$ cat src/rtl/acumulador_nzp_pkg.sv
// Shared constants and FSM state type for the batch accumulator.
`timescale 1ns/1ps
package acumulador_nzp_pkg;
  localparam int NBITS_DEF = 8;
  localparam int NOPS_DEF  = 4;

  typedef enum logic [0:0] {
    ACC  = 1'b0,
    DONE = 1'b1
  } state_t;
endpackage

$ cat src/rtl/acumulador_nzp_soma_ov.sv
// Combinational wrap-around adder with signed-overflow detection.
`timescale 1ns/1ps
module soma_ov #(
  parameter int NBITS = 8
) (
  input  logic [NBITS-1:0] a,
  input  logic [NBITS-1:0] b,
  output logic [NBITS-1:0] sum,
  output logic             ovf
);
  assign sum = a + b;
  // Overflow only when both operands share a sign the result does not.
  assign ovf = (a[NBITS-1] == b[NBITS-1]) && (sum[NBITS-1] != a[NBITS-1]);
endmodule

$ cat src/rtl/acumulador_nzp.sv
// Batch accumulator: sums NOPS signed operands, then holds the sum with
// N/Z/P/V flags until the consumer takes it.
`timescale 1ns/1ps
module acumulador_nzp
  import acumulador_nzp_pkg::*;
#(
  parameter int NBITS = NBITS_DEF,
  parameter int NOPS  = NOPS_DEF
) (
  input  logic                    clk,
  input  logic                    reset,
  input  logic                    in_valid,
  output logic                    in_ready,
  input  logic signed [NBITS-1:0] in_data,
  output logic                    out_valid,
  input  logic                    out_ready,
  output logic signed [NBITS-1:0] S,
  output logic                    N,
  output logic                    Z,
  output logic                    P,
  output logic                    V
);
  localparam int CW = $clog2(NOPS + 1);
  localparam logic [CW-1:0] LAST_CNT = CW'(NOPS - 1);

  state_t           state_r;
  state_t           next_state_s;
  logic [NBITS-1:0] acc_r;
  logic [CW-1:0]    cnt_r;
  logic             v_r;
  logic [NBITS-1:0] sum_s;
  logic             ovf_s;
  logic             accept_s;
  logic             clear_s;

  soma_ov #(.NBITS(NBITS)) u_soma (
    .a   (acc_r),
    .b   (in_data),
    .sum (sum_s),
    .ovf (ovf_s)
  );

  // Next-state and handshake decode from the current state.
  always_comb begin
    next_state_s = state_r;
    in_ready     = 1'b0;
    out_valid    = 1'b0;
    accept_s     = 1'b0;
    clear_s      = 1'b0;
    case (state_r)
      ACC: begin
        in_ready = 1'b1;
        if (in_valid) begin
          accept_s = 1'b1;
          if (cnt_r == LAST_CNT) begin
            next_state_s = DONE;
          end else begin
            next_state_s = ACC;
          end
        end else begin
          next_state_s = ACC;
        end
      end
      DONE: begin
        out_valid = 1'b1;
        if (out_ready) begin
          clear_s      = 1'b1;
          next_state_s = ACC;
        end else begin
          next_state_s = DONE;
        end
      end
      default: begin
        next_state_s = ACC;
      end
    endcase
  end

  // State, accumulator, operand count and sticky overflow registers.
  always_ff @(posedge clk) begin
    if (reset) begin
      state_r <= ACC;
      acc_r   <= {NBITS{1'b0}};
      cnt_r   <= {CW{1'b0}};
      v_r     <= 1'b0;
    end else begin
      state_r <= next_state_s;
      if (accept_s) begin
        acc_r <= sum_s;
        cnt_r <= cnt_r + CW'(1);
        v_r   <= v_r | ovf_s;
      end else if (clear_s) begin
        acc_r <= {NBITS{1'b0}};
        cnt_r <= {CW{1'b0}};
        v_r   <= 1'b0;
      end else begin
        acc_r <= acc_r;
        cnt_r <= cnt_r;
        v_r   <= v_r;
      end
    end
  end

  assign S = acc_r;
  assign N = acc_r[NBITS-1];
  assign Z = (acc_r == {NBITS{1'b0}});
  assign P = ~acc_r[0];
  assign V = v_r;
endmodule

$ cat config.mk
export PLATFORM = asap7
export DESIGN_NAME = acumulador_nzp
export DESIGN_NICKNAME = d
export VERILOG_FILES = /design/src/rtl/acumulador_nzp_pkg.sv /design/src/rtl/acumulador_nzp_soma_ov.sv /design/src/rtl/acumulador_nzp.sv
export SDC_FILE = /design/constraint.sdc
export NUM_CORES = 1
export LEC_CHECK = 0
export ABC_AREA = 1
export BUFFER_PORTS_ARGS = -buffer_cell BUFx4_ASAP7_75t_R
export CAP_MARGIN = 20
export CORE_MARGIN = 1
export CORE_UTILIZATION = 40
export CORNER = WC
export DETAILED_ROUTE_END_ITERATION = 8
export SETUP_SLACK_MARGIN = 2.0
export SYNTH_ARGS = -nofsm -noshare
export SYNTH_HDL_FRONTEND = slang
export SYNTH_SLANG_ARGS = --single-unit
export TNS_END_PERCENT = 5
$ cat constraint.sdc
# times in ps, capacitances in fF
create_clock -name clk -period 390 [get_ports clk]
set_clock_uncertainty 5 [all_clocks]
set_input_delay 19.5 -clock clk [delete_from_list [all_inputs] [get_ports clk]]
set_output_delay 19.5 -clock clk [all_outputs]
set_load 3 [all_outputs]
==> results of run 1 <==
==> Yosys cell counts (all sizes together), types with 3 or more instances <==
cell type,count
AOI22,3
NAND2,22
AOI21,14
DFFHQN,13
AO21,3
AO32,5
INV,25
XNOR2,5
NOR2,13
AND2,7
BUF,5
OAI21,9
XOR2,3
==> repair_timing <==
action	4_1_cts	5_1_grt
hold buffers	2	0
hold endpoints to repair	4	0
setup buffers	0	1
gates resized for setup	0	1
endpoints found under the setup margin	0	2
==> per-layer routing <==
metal	wire length (µm)	vias up	global-route usage (%)
M6	0	0	0
M4	22	19	1.996
M3	143	46	11.51
M5	13	0	2.414
M1	-	510	-
M2	116	626	12.55
M7	0	-	0
==> sequential cells by signal, indices dropped and copies added (netlist names) <==
| register | count |
|---|---|
| state_r | 1 |
| V | 1 |
| S | 8 |
| cnt_r | 3 |
==> cells by family (layout without fill, tap and decap cells) <==
group	count (synthesis)	after routing	synth area share, %
AND/OR/NAND/NOR	47	47	27.39
XOR/XNOR	8	8	8.098
adder cells (fa/ha/maj)	2	2	2.548
buffers and inverters	30	66	10.56
AO/OA/AOI/OAI	38	38	27.75
flip-flops	13	13	23.66
==> critical path: stages, from the launching register on <==
cell and delay [ps]:
DFFHQNx1 91, INVx2 25, AOI22x1 30, OAI21x1 25, FAx1 46, NOR2x1 36
OAI21x1 28, OAI21x1 18, AO21x1 38, AOI21x1 17
==> cell type report <==
type                       count  area share, %
clock buffer                   4          1.408
timing repair buffer          37          16.55
sequential                    13          18.31
multi-input combinational     95          51.20
tap                           46          6.479
inverter                      25          6.056
==> power by group through the flow <==
stage	logic, µW	clock network, µW	registers, µW
finish	50.7	18.2	37.9
detailed placement	50.4	0	39.2
global route	53.5	19.6	38.1
floorplan	37.3	0	39.2
CTS	50.9	18.4	38.0
global placement	50.2	0	39.1
==> worst paths after layout <==
| check | start | endpoint | slack, ps | cells after the start |
|---|---|---|---|---|
| worst max-delay path | S[1] | S[6] | 12 | 9 |
| worst min-delay path | out_ready | V | 4 | 3 |
| worst max register to register | S[1] | S[6] | 12 | 9 |
| worst min register to register | V | V | 96 | 2 |
==> per-stage QoR <==
stage               hold WS (ps)  util (%)
finish                     4.040     53.22
global route               1.630     53.22
CTS                        4.388     52.89
detailed placement         48.67     51.76
global placement           48.54     51.76
floorplan                  37.46         -
==> out/qor.json, run 1 <==
{
  "clockRootBuffer": {"value": "BUFx2"},
  "firstDrtPassIters": {"value": 2},
  "clock_sinks": {"value": 13},
  "maxCapViolCount": {"value": 0},
  "arrival": {"value": 414, "unit": "ps"},
  "cts_made_buffers": {"value": 3},
  "power_switching_share": {"value": 36.92, "unit": "%"},
  "final.period_utilization": {"value": 96.91, "unit": "%"},
  "timing.hold.worst.class": {"value": "input port to flip-flop"},
  "postSynthAreaPerCell": {"value": 0.1161, "unit": "µm²"},
  "drt_initial_violations": {"value": 17},
  "area.sequential": {"value": 3.791, "unit": "µm²"},
  "grtUsageTotal": {"value": 5.825, "unit": "%"},
  "layout-drive-gt1-share": {"value": 41.95, "unit": "%"},
  "post-route-worst-setup-slack": {"value": 12.04, "unit": "ps"},
  "dpl.hpwl": {"value": 258.6, "unit": "µm"},
  "die_h": {"value": 8.329, "unit": "µm"},
  "finalSetupViolCount": {"value": 0},
  "detail_route.vias_per_cell": {"value": 5.459},
  "postSynthNetCount": {"value": 152},
  "power.combinational.fraction": {"value": 47.5, "unit": "%"},
  "routed_wire_length_per_instance": {"value": 1.341, "unit": "µm"},
  "htree_levels": {"value": 1},
  "headroom_to_the_max_slew_limit": {"value": 65.05, "unit": "%"},
  "flow.area_growth_from_synthesis": {"value": 29.21, "unit": "%"},
  "finalWirelength": {"value": 295, "unit": "µm"},
  "post-place-ws": {"value": 6.660, "unit": "ps"},
  "dpl-instance-area": {"value": 20.14, "unit": "µm²"},
  "p_total": {"value": 106.9, "unit": "µW"},
  "report.final.hold_viol_count": {"value": 0},
  "nets": {"value": 189},
  "netlist_top_cells_area": {"value": "DFFHQNx1 24%, NAND2x1 10%, AOI21x1 10%"},
  "pwr-share-clk": {"value": 17.0, "unit": "%"},
  "n_fill_cell": {"value": 233},
  "gp_routability_congestion": {"value": 0.4735},
  "clock_tree_from_tritoncts": {"value": "done"},
  "routed-via-count": {"value": 1201},
  "fin_cells": {"value": 220},
  "synth_seq_cells": {"value": 13},
  "share_of_synthesized_flip_flops_with_an_asynchronous_set_or_reset": {"value": 0, "unit": "%"},
  "yosys_warnings": {"value": 1},
  "core.rowCount": {"value": 23},
  "pwr-share-seq": {"value": 35.5, "unit": "%"},
  "design.core.area": {"value": 38.90, "unit": "µm²"},
  "timing.critical_path.from_type": {"value": "flip-flop"},
  "final_cell_area": {"value": 20.70, "unit": "µm²"},
  "synthDominantAreaCellType": {"value": "DFFHQNx1"},
  "final.min_clock_period": {"value": 378.0, "unit": "ps"},
  "power.static_leakage": {"value": 0.2495, "unit": "µW"},
  "rsz_0062_raised_after_global_routing": {"value": "yes"},
  "seq_area_frac_synth": {"value": 23.66, "unit": "%"},
  "required": {"value": 426, "unit": "ps"},
  "total_global_routing_overflow": {"value": 0},
  "mostFrequentLayoutCell": {"value": "BUFx4"},
  "critPathCaptureType": {"value": "flip-flop"},
  "internal_power": {"value": 67.16, "unit": "µW"},
  "io-pin-count": {"value": 26},
  "antenna_diode_count": {"value": 0},
  "die_area": {"value": 69.37, "unit": "µm²"},
  "accumulated_negative_setup_slack": {"value": 0, "unit": "ps"},
  "syn_area": {"value": 16.02, "unit": "µm²"},
  "timing.setup.critical_path_class": {"value": "flip-flop to flip-flop"},
  "grt_max_degree": {"value": 10},
  "tightest_slew": {"value": 111.8, "unit": "ps"},
  "multi_input_area": {"value": 10.60, "unit": "µm²"},
  "ant_nets": {"value": 0},
  "io_buffer_count": {"value": 25},
  "drv_slew": {"value": 0},
  "fmax": {"value": 2646, "unit": "MHz"},
  "switchingPower": {"value": 39.45, "unit": "µW"},
  "powerDensity": {"value": 5161, "unit": "mW/mm²"},
  "yosys.area.top_type_share": {"value": 23.66, "unit": "%"},
  "clk-insertion-delay-late": {"value": 62, "unit": "ps"},
  "vdd.ir_drop.worst": {"value": 0.001414, "unit": "V"},
  "synth_top_flop_cell": {"value": "DFFHQNx1"},
  "worst-path-max-fanout": {"value": 4},
  "netlist-cell-type-count": {"value": 27},
  "ctsLongestPathBuffers": {"value": 2},
  "grt_first_pass_wirelength": {"value": 509, "unit": "µm"},
  "dp.cells": {"value": 213},
  "grt_pass1_vias": {"value": 1235},
  "run_status": {"value": "completed"},
  "mostFrequentLayoutCells": {"value": "25 x BUFx4, 18 x NAND2x1, 17 x INVx1, 16 x BUFx2, 14 x AOI21x1"},
  "worst_setup_hold_path_clk_slew": {"value": 39, "unit": "ps"},
  "floorplan.initialDensity": {"value": 41.19, "unit": "%"},
  "syn_inst": {"value": 138},
  "die_width": {"value": 8.329, "unit": "µm"},
  "drc": {"value": 0}
}
Note: power is estimated with default switching activity, not from simulation.
==> run 2, diff against run 1 <==
--- a/config.mk
+++ b/config.mk
@@ -12,6 +12,7 @@
 export CORE_UTILIZATION = 40
 export CORNER = WC
 export DETAILED_ROUTE_END_ITERATION = 8
+export RECOVER_POWER = 100
 export SETUP_SLACK_MARGIN = 2.0
 export SYNTH_ARGS = -nofsm -noshare
 export SYNTH_HDL_FRONTEND = slang
==> run 2 against run 1 <==
  * Via count grew 0.75%
  * Largest cell class unchanged
  * Critical endpoint is now S[7]
  * Worst hold slack improved by 0.062 ps
  * Critical path depth is 1 lower
  * Wire length rose by 0.34%
==> out/qor.json, run 2 (synthesis results as in run 1) <==
{
  "run_status": {"value": "completed"},
  "floorplan.initialDensity": {"value": 41.19, "unit": "%"},
  "fin_cells": {"value": 220},
  "die_width": {"value": 8.329, "unit": "µm"},
  "dpl.hpwl": {"value": 258.6, "unit": "µm"},
  "final_core_util": {"value": 53.04, "unit": "%"},
  "report.final.hold_viol_count": {"value": 0},
  "accumulated_negative_setup_slack": {"value": 0, "unit": "ps"},
  "mostFrequentLayoutCell": {"value": "BUFx4"},
  "drc": {"value": 0},
  "nets": {"value": 189},
  "finalSetupViolCount": {"value": 0},
  "routed-via-count": {"value": 1210},
  "detail_route.vias_per_cell": {"value": 5.500},
  "grt_pass1_vias": {"value": 1235},
  "rsz_0062_raised_after_global_routing": {"value": "yes"},
  "clk-insertion-delay-late": {"value": 62, "unit": "ps"},
  "grt_max_degree": {"value": 10},
  "drv_slew": {"value": 0},
  "clock_sinks": {"value": 13},
  "dpl-instance-area": {"value": 20.14, "unit": "µm²"},
  "grt_first_pass_wirelength": {"value": 509, "unit": "µm"},
  "gp_routability_congestion": {"value": 0.4735},
  "tightest_slew": {"value": 111.8, "unit": "ps"},
  "cts_made_buffers": {"value": 3},
  "total_global_routing_overflow": {"value": 0},
  "timing.critical_path.from_type": {"value": "flip-flop"},
  "drt_initial_violations": {"value": 17},
  "min-delay-start": {"value": "out_ready"},
  "routed_wire_length_per_instance": {"value": 1.345, "unit": "µm"},
  "flow.area_growth_from_synthesis": {"value": 28.76, "unit": "%"},
  "final.min_clock_period": {"value": 378.1, "unit": "ps"},
  "r2r_slack": {"value": 12, "unit": "ps"},
  "grt.m4_usage": {"value": 1.996, "unit": "%"},
  "finalWirelength": {"value": 296, "unit": "µm"},
  "final_cell_area": {"value": 20.63, "unit": "µm²"},
  "worst_setup_hold_path_clk_slew": {"value": 39, "unit": "ps"},
  "design.core.area": {"value": 38.90, "unit": "µm²"},
  "m3_usage": {"value": 11.51, "unit": "%"},
  "antenna_diode_count": {"value": 0},
  "critPathCaptureType": {"value": "flip-flop"},
  "power.static_leakage": {"value": 0.2479, "unit": "µW"},
  "top_usage_layer": {"value": "M2"},
  "htree_levels": {"value": 1},
  "arrival": {"value": 418, "unit": "ps"},
  "io-pin-count": {"value": 26},
  "core.rowCount": {"value": 23},
  "required": {"value": 430, "unit": "ps"},
  "maxCapViolCount": {"value": 0},
  "grtUsageTotal": {"value": 5.825, "unit": "%"},
  "die_area": {"value": 69.37, "unit": "µm²"},
  "mostFrequentLayoutCells": {"value": "25 x BUFx4, 18 x INVx1, 18 x NAND2x1, 16 x BUFx2, 14 x AOI21x1"},
  "clock_tree_from_tritoncts": {"value": "done"},
  "timing.hold.worst.class": {"value": "input port to flip-flop"},
  "io_buffer_count": {"value": 25},
  "ctsLongestPathBuffers": {"value": 2},
  "worst-path-max-fanout": {"value": 4},
  "timing.setup.critical_path_class": {"value": "flip-flop to flip-flop"},
  "vdd.ir_drop.worst": {"value": 0.001412, "unit": "V"},
  "layout-drive-gt1-share": {"value": 40.80, "unit": "%"},
  "powerDensity": {"value": 5158, "unit": "mW/mm²"},
  "largest_register_ffs": {"value": 8},
  "headroom_to_the_max_slew_limit": {"value": 65.05, "unit": "%"},
  "final.period_utilization": {"value": 96.95, "unit": "%"},
  "grt_use_m2": {"value": 12.55, "unit": "%"},
  "dp.cells": {"value": 213},
  "whs": {"value": 4.102, "unit": "ps"},
  "clockRootBuffer": {"value": "BUFx2"},
  "firstDrtPassIters": {"value": 2},
  "ant_nets": {"value": 0},
  "n_fill_cell": {"value": 235},
  "fmax": {"value": 2645, "unit": "MHz"},
  "source_of_the_worst_register_to_register_timing_path": {"value": "S[4]"},
  "die_h": {"value": 8.329, "unit": "µm"},
  "startpoint": {"value": "S[4]"}
}
[run 2: worst paths after layout]
path,end,depth (start not counted)
worst max-delay path,S[7],8
worst min-delay path,V,3
worst max register to register,S[7],8
worst min register to register,V,2
[run 2: report_power, final]
part	internal, µW	total (µW)	leakage (µW)	switching, µW
Sequential	34.9	37.9	0.0353	2.96
Clock	8.09	18.2	0.00377	10.1
Combinational	24.0	50.3	0.209	26.1
Total	67.0	106	0.248	39.2
[run 2: worst max-delay path, cell delays in order (launching register included)]
cell and delay (ps):
DFFHQNx1 119, NAND2x1 54, NAND2x2 28, NOR2x1 29
NAND2x1 19, OAI21x1 35, OR2x2 41, NAND2x1 14
AOI21x1 17
[run 2: metrics by stage]
step	setup slack [ps]	total power, µW
after global routing	-6.137	110.9
after floorplan	-47.95	76.50
after detailed placement	6.660	89.65
after global placement	14.54	89.39
after CTS	3.159	107.2
final	11.88	106.4
[run 2: cell type report]
type	count	area [µm²]	share of cell area, %
flip-flops and latches	13	3.791	18.37
well taps	46	1.341	6.502
multi-input cells	95	10.54	51.10
repair buffers	37	3.426	16.61
inverters	25	1.239	6.007
clock buffers	4	0.2916	1.413
[run 2: per-layer routing]
metal	part of all wire [%]	vias up	routed length, µm
M3	48	50	143
M4	7.4	19	22
M6	0	0	0
M7	0	-	0
M1	-	510	-
M5	4.4	0	13
M2	39	631	115
[run 2: timing repair]
item	4_1_cts	5_1_grt
hold buffers	2	0
resized for setup	0	1
setup endpoints to repair	0	2
hold endpoints to repair	4	0
setup buffers	0	1
==> run 3, diff against run 2 <==
--- a/config.mk
+++ b/config.mk
@@ -12,6 +12,7 @@
 export CORE_UTILIZATION = 40
 export CORNER = WC
 export DETAILED_ROUTE_END_ITERATION = 8
+export PLACE_DENSITY = 0.67
 export RECOVER_POWER = 100
 export SETUP_SLACK_MARGIN = 2.0
 export SYNTH_ARGS = -nofsm -noshare
==> constraint.sdc (replaced) <==
# times in ps, capacitances in fF
create_clock -name clk -period 390 [get_ports clk]
set_clock_uncertainty 5 [all_clocks]
set_input_delay 19.5 -clock clk [delete_from_list [all_inputs] [get_ports clk]]
set_output_delay 19.5 -clock clk [all_outputs]
set_load 2 [all_outputs]
==> run 3 against run 2 <==
  * Sequential cell count unchanged
  * Die area unchanged
  * Worst hold slack improved by 0.11 ps
  * Combinational power down 2%
  * Largest power group unchanged
  * Count of clock-buffer cells in the layout is the same
  * Via count up 2.0%
  * Critical path depth is 1 higher
  * Global-route usage rose by 0.093 points
  * Wire length up 2.4%
  * Power is 1.0% lower
  * Sequential power hardly changed
==> out/qor.json, run 3 (synthesis results as in run 1) <==
{
  "routed-via-count": {"value": 1234},
  "die_area": {"value": 69.37, "unit": "µm²"},
  "cp_slowest_stage_delay": {"value": 90, "unit": "ps"},
  "tightest_slew": {"value": 110.6, "unit": "ps"},
  "timing.hold.worst_endpoint": {"value": "V"},
  "worstPathCellList": {"value": "INVx2 -> AOI22x1 -> OAI21x1 -> FAx1 -> NOR2x1 -> OAI21x1 -> OAI21x1 -> AO21x1 -> AOI21x1"},
  "r2r_slack": {"value": 11, "unit": "ps"},
  "grt_first_pass_wirelength": {"value": 506, "unit": "µm"},
  "mostFrequentLayoutCell": {"value": "BUFx4"},
  "arrival": {"value": 416, "unit": "ps"},
  "detailroute.wirelength.m4": {"value": 19, "unit": "µm"},
  "power.static_leakage": {"value": 0.2470, "unit": "µW"},
  "grt_max_degree": {"value": 10},
  "vdd.ir_drop.worst": {"value": 0.001777, "unit": "V"},
  "die_h": {"value": 8.329, "unit": "µm"},
  "design.core.area": {"value": 38.90, "unit": "µm²"},
  "largest_register_ffs": {"value": 8},
  "worst_setup_hold_path_clk_slew": {"value": 38, "unit": "ps"},
  "min_path_cells": {"value": 3},
  "clk-insertion-delay-late": {"value": 62, "unit": "ps"},
  "dp.cells": {"value": 213},
  "post_cts_setup_inserts": {"value": 0},
  "m3RoutedLength": {"value": 149, "unit": "µm"},
  "timing.hold.worst.class": {"value": "input port to flip-flop"},
  "mostFrequentLayoutCells": {"value": "25 x BUFx4, 19 x NAND2x1, 18 x INVx1, 15 x BUFx2, 14 x AOI21x1"},
  "layout-drive-gt1-share": {"value": 40.46, "unit": "%"},
  "drv_slew": {"value": 0},
  "timing.setup.critical_path_class": {"value": "flip-flop to flip-flop"},
  "routed_wire_length_per_instance": {"value": 1.384, "unit": "µm"},
  "required": {"value": 427, "unit": "ps"},
  "gp_routability_congestion": {"value": 0.4796},
  "core.rowCount": {"value": 23},
  "worst_path_most_repeated_cell": {"value": "OAI21x1"},
  "floorplan.initialDensity": {"value": 41.19, "unit": "%"},
  "firstDrtPassIters": {"value": 2},
  "htree_levels": {"value": 1},
  "source_of_the_worst_register_to_register_timing_path": {"value": "S[1]"},
  "io_buffer_count": {"value": 25},
  "nets": {"value": 188},
  "fmax": {"value": 2641, "unit": "MHz"},
  "powerDensity": {"value": 5123, "unit": "mW/mm²"},
  "detail_route.vias_per_cell": {"value": 5.635},
  "wirelength_m2": {"value": 115, "unit": "µm"},
  "timing.critical_path.from_type": {"value": "flip-flop"},
  "final.period_utilization": {"value": 97.07, "unit": "%"},
  "drt_initial_violations": {"value": 24},
  "antenna_diode_count": {"value": 0},
  "maxCapViolCount": {"value": 0},
  "die_width": {"value": 8.329, "unit": "µm"},
  "fin_cells": {"value": 219},
  "flow.area_growth_from_synthesis": {"value": 28.30, "unit": "%"},
  "n_fill_cell": {"value": 241},
  "dpl-instance-area": {"value": 20.14, "unit": "µm²"},
  "rsz_0062_raised_after_global_routing": {"value": "yes"},
  "min-delay-start": {"value": "out_ready"},
  "final.min_clock_period": {"value": 378.6, "unit": "ps"},
  "dpl.hpwl": {"value": 263.7, "unit": "µm"},
  "io-pin-count": {"value": 26},
  "worst-path-max-fanout": {"value": 4},
  "clockRootBuffer": {"value": "BUFx2"},
  "grt_pass1_vias": {"value": 1252},
  "critPathCaptureType": {"value": "flip-flop"},
  "critPathSlowestCell": {"value": "DFFHQNx1"},
  "rr_endpoint": {"value": "S[6]"},
  "ctsLongestPathBuffers": {"value": 2},
  "p_total": {"value": 105.3, "unit": "µW"},
  "grtUsageTotal": {"value": 5.919, "unit": "%"},
  "final_cell_area": {"value": 20.56, "unit": "µm²"},
  "run_status": {"value": "completed"},
  "headroom_to_the_max_slew_limit": {"value": 65.45, "unit": "%"},
  "clock_sinks": {"value": 13},
  "total_global_routing_overflow": {"value": 0},
  "drc": {"value": 0},
  "post-route-worst-setup-slack": {"value": 11.42, "unit": "ps"},
  "finalWirelength": {"value": 303, "unit": "µm"},
  "cts_made_buffers": {"value": 3},
  "clock_tree_from_tritoncts": {"value": "done"},
  "post-place-ws": {"value": 8.195, "unit": "ps"},
  "ff2ff_path_depth": {"value": 9},
  "finalSetupViolCount": {"value": 0},
  "ant_nets": {"value": 0},
  "report.final.hold_viol_count": {"value": 0}
}
-- run 3: worst max-delay path: cells and delay by family (launching register included) --
family | cells | cell delay (ps)
buffers and inverters | 1 | 25
DFF | 1 | 90
and+or+nand+nor | 1 | 36
AOI/OAI and AO/OA | 6 | 155
adders and majority gates | 1 | 48
-- run 3: worst max path at each step --
stage | slack, ps | to | start
floorplan | -35 | S[6] | S[1]
CTS | 7 | S[6] | S[2]
detailed placement | 8 | S[6] | S[2]
global route | -4 | S[6] | S[2]
global placement | 15 | S[6] | S[2]
finish | 11 | S[6] | S[1]
-- run 3: area by class of cell --
type                    instances  area (µm²)  share of cell area (%)
well taps                      46       1.341                   6.525
flip-flops and latches         13       3.791                   18.44
multi-input cells              95       10.54                   51.28
clock buffers                   4      0.2916                   1.418
inverters                      25       1.239                   6.028
repair buffers                 36       3.353                   16.31
-- run 3: what timing repair did --
action	4_1_cts	5_1_grt
setup endpoints to repair	0	2
hold endpoints to repair	4	0
gates resized for setup	0	0
hold buffers	2	0
-- run 3: stage by stage --
stage                     setup TNS (ps)  util (%)  hold WS (ps)
after floorplan                   -57.21         -         37.46
after global placement                 0     51.76         48.72
after detailed placement               0     51.76         48.74
after CTS                              0     52.89         2.448
after global routing              -4.413     52.85       0.04168
final                                  0     52.85         4.210
-- run 3: layer usage --
layer,part of all wire [%],GRT usage (%)
M4,6.3,1.815
M6,0,0
M5,6.3,3.240
M3,49,11.93
M7,0,0
M2,38,11.98
-- run 3: power by group --
part | switching (µW) | total (µW) | internal, µW
Sequential | 2.91 | 37.8 | 34.9
Clock | 10.1 | 18.2 | 8.08
Combinational | 25.1 | 49.3 | 23.9
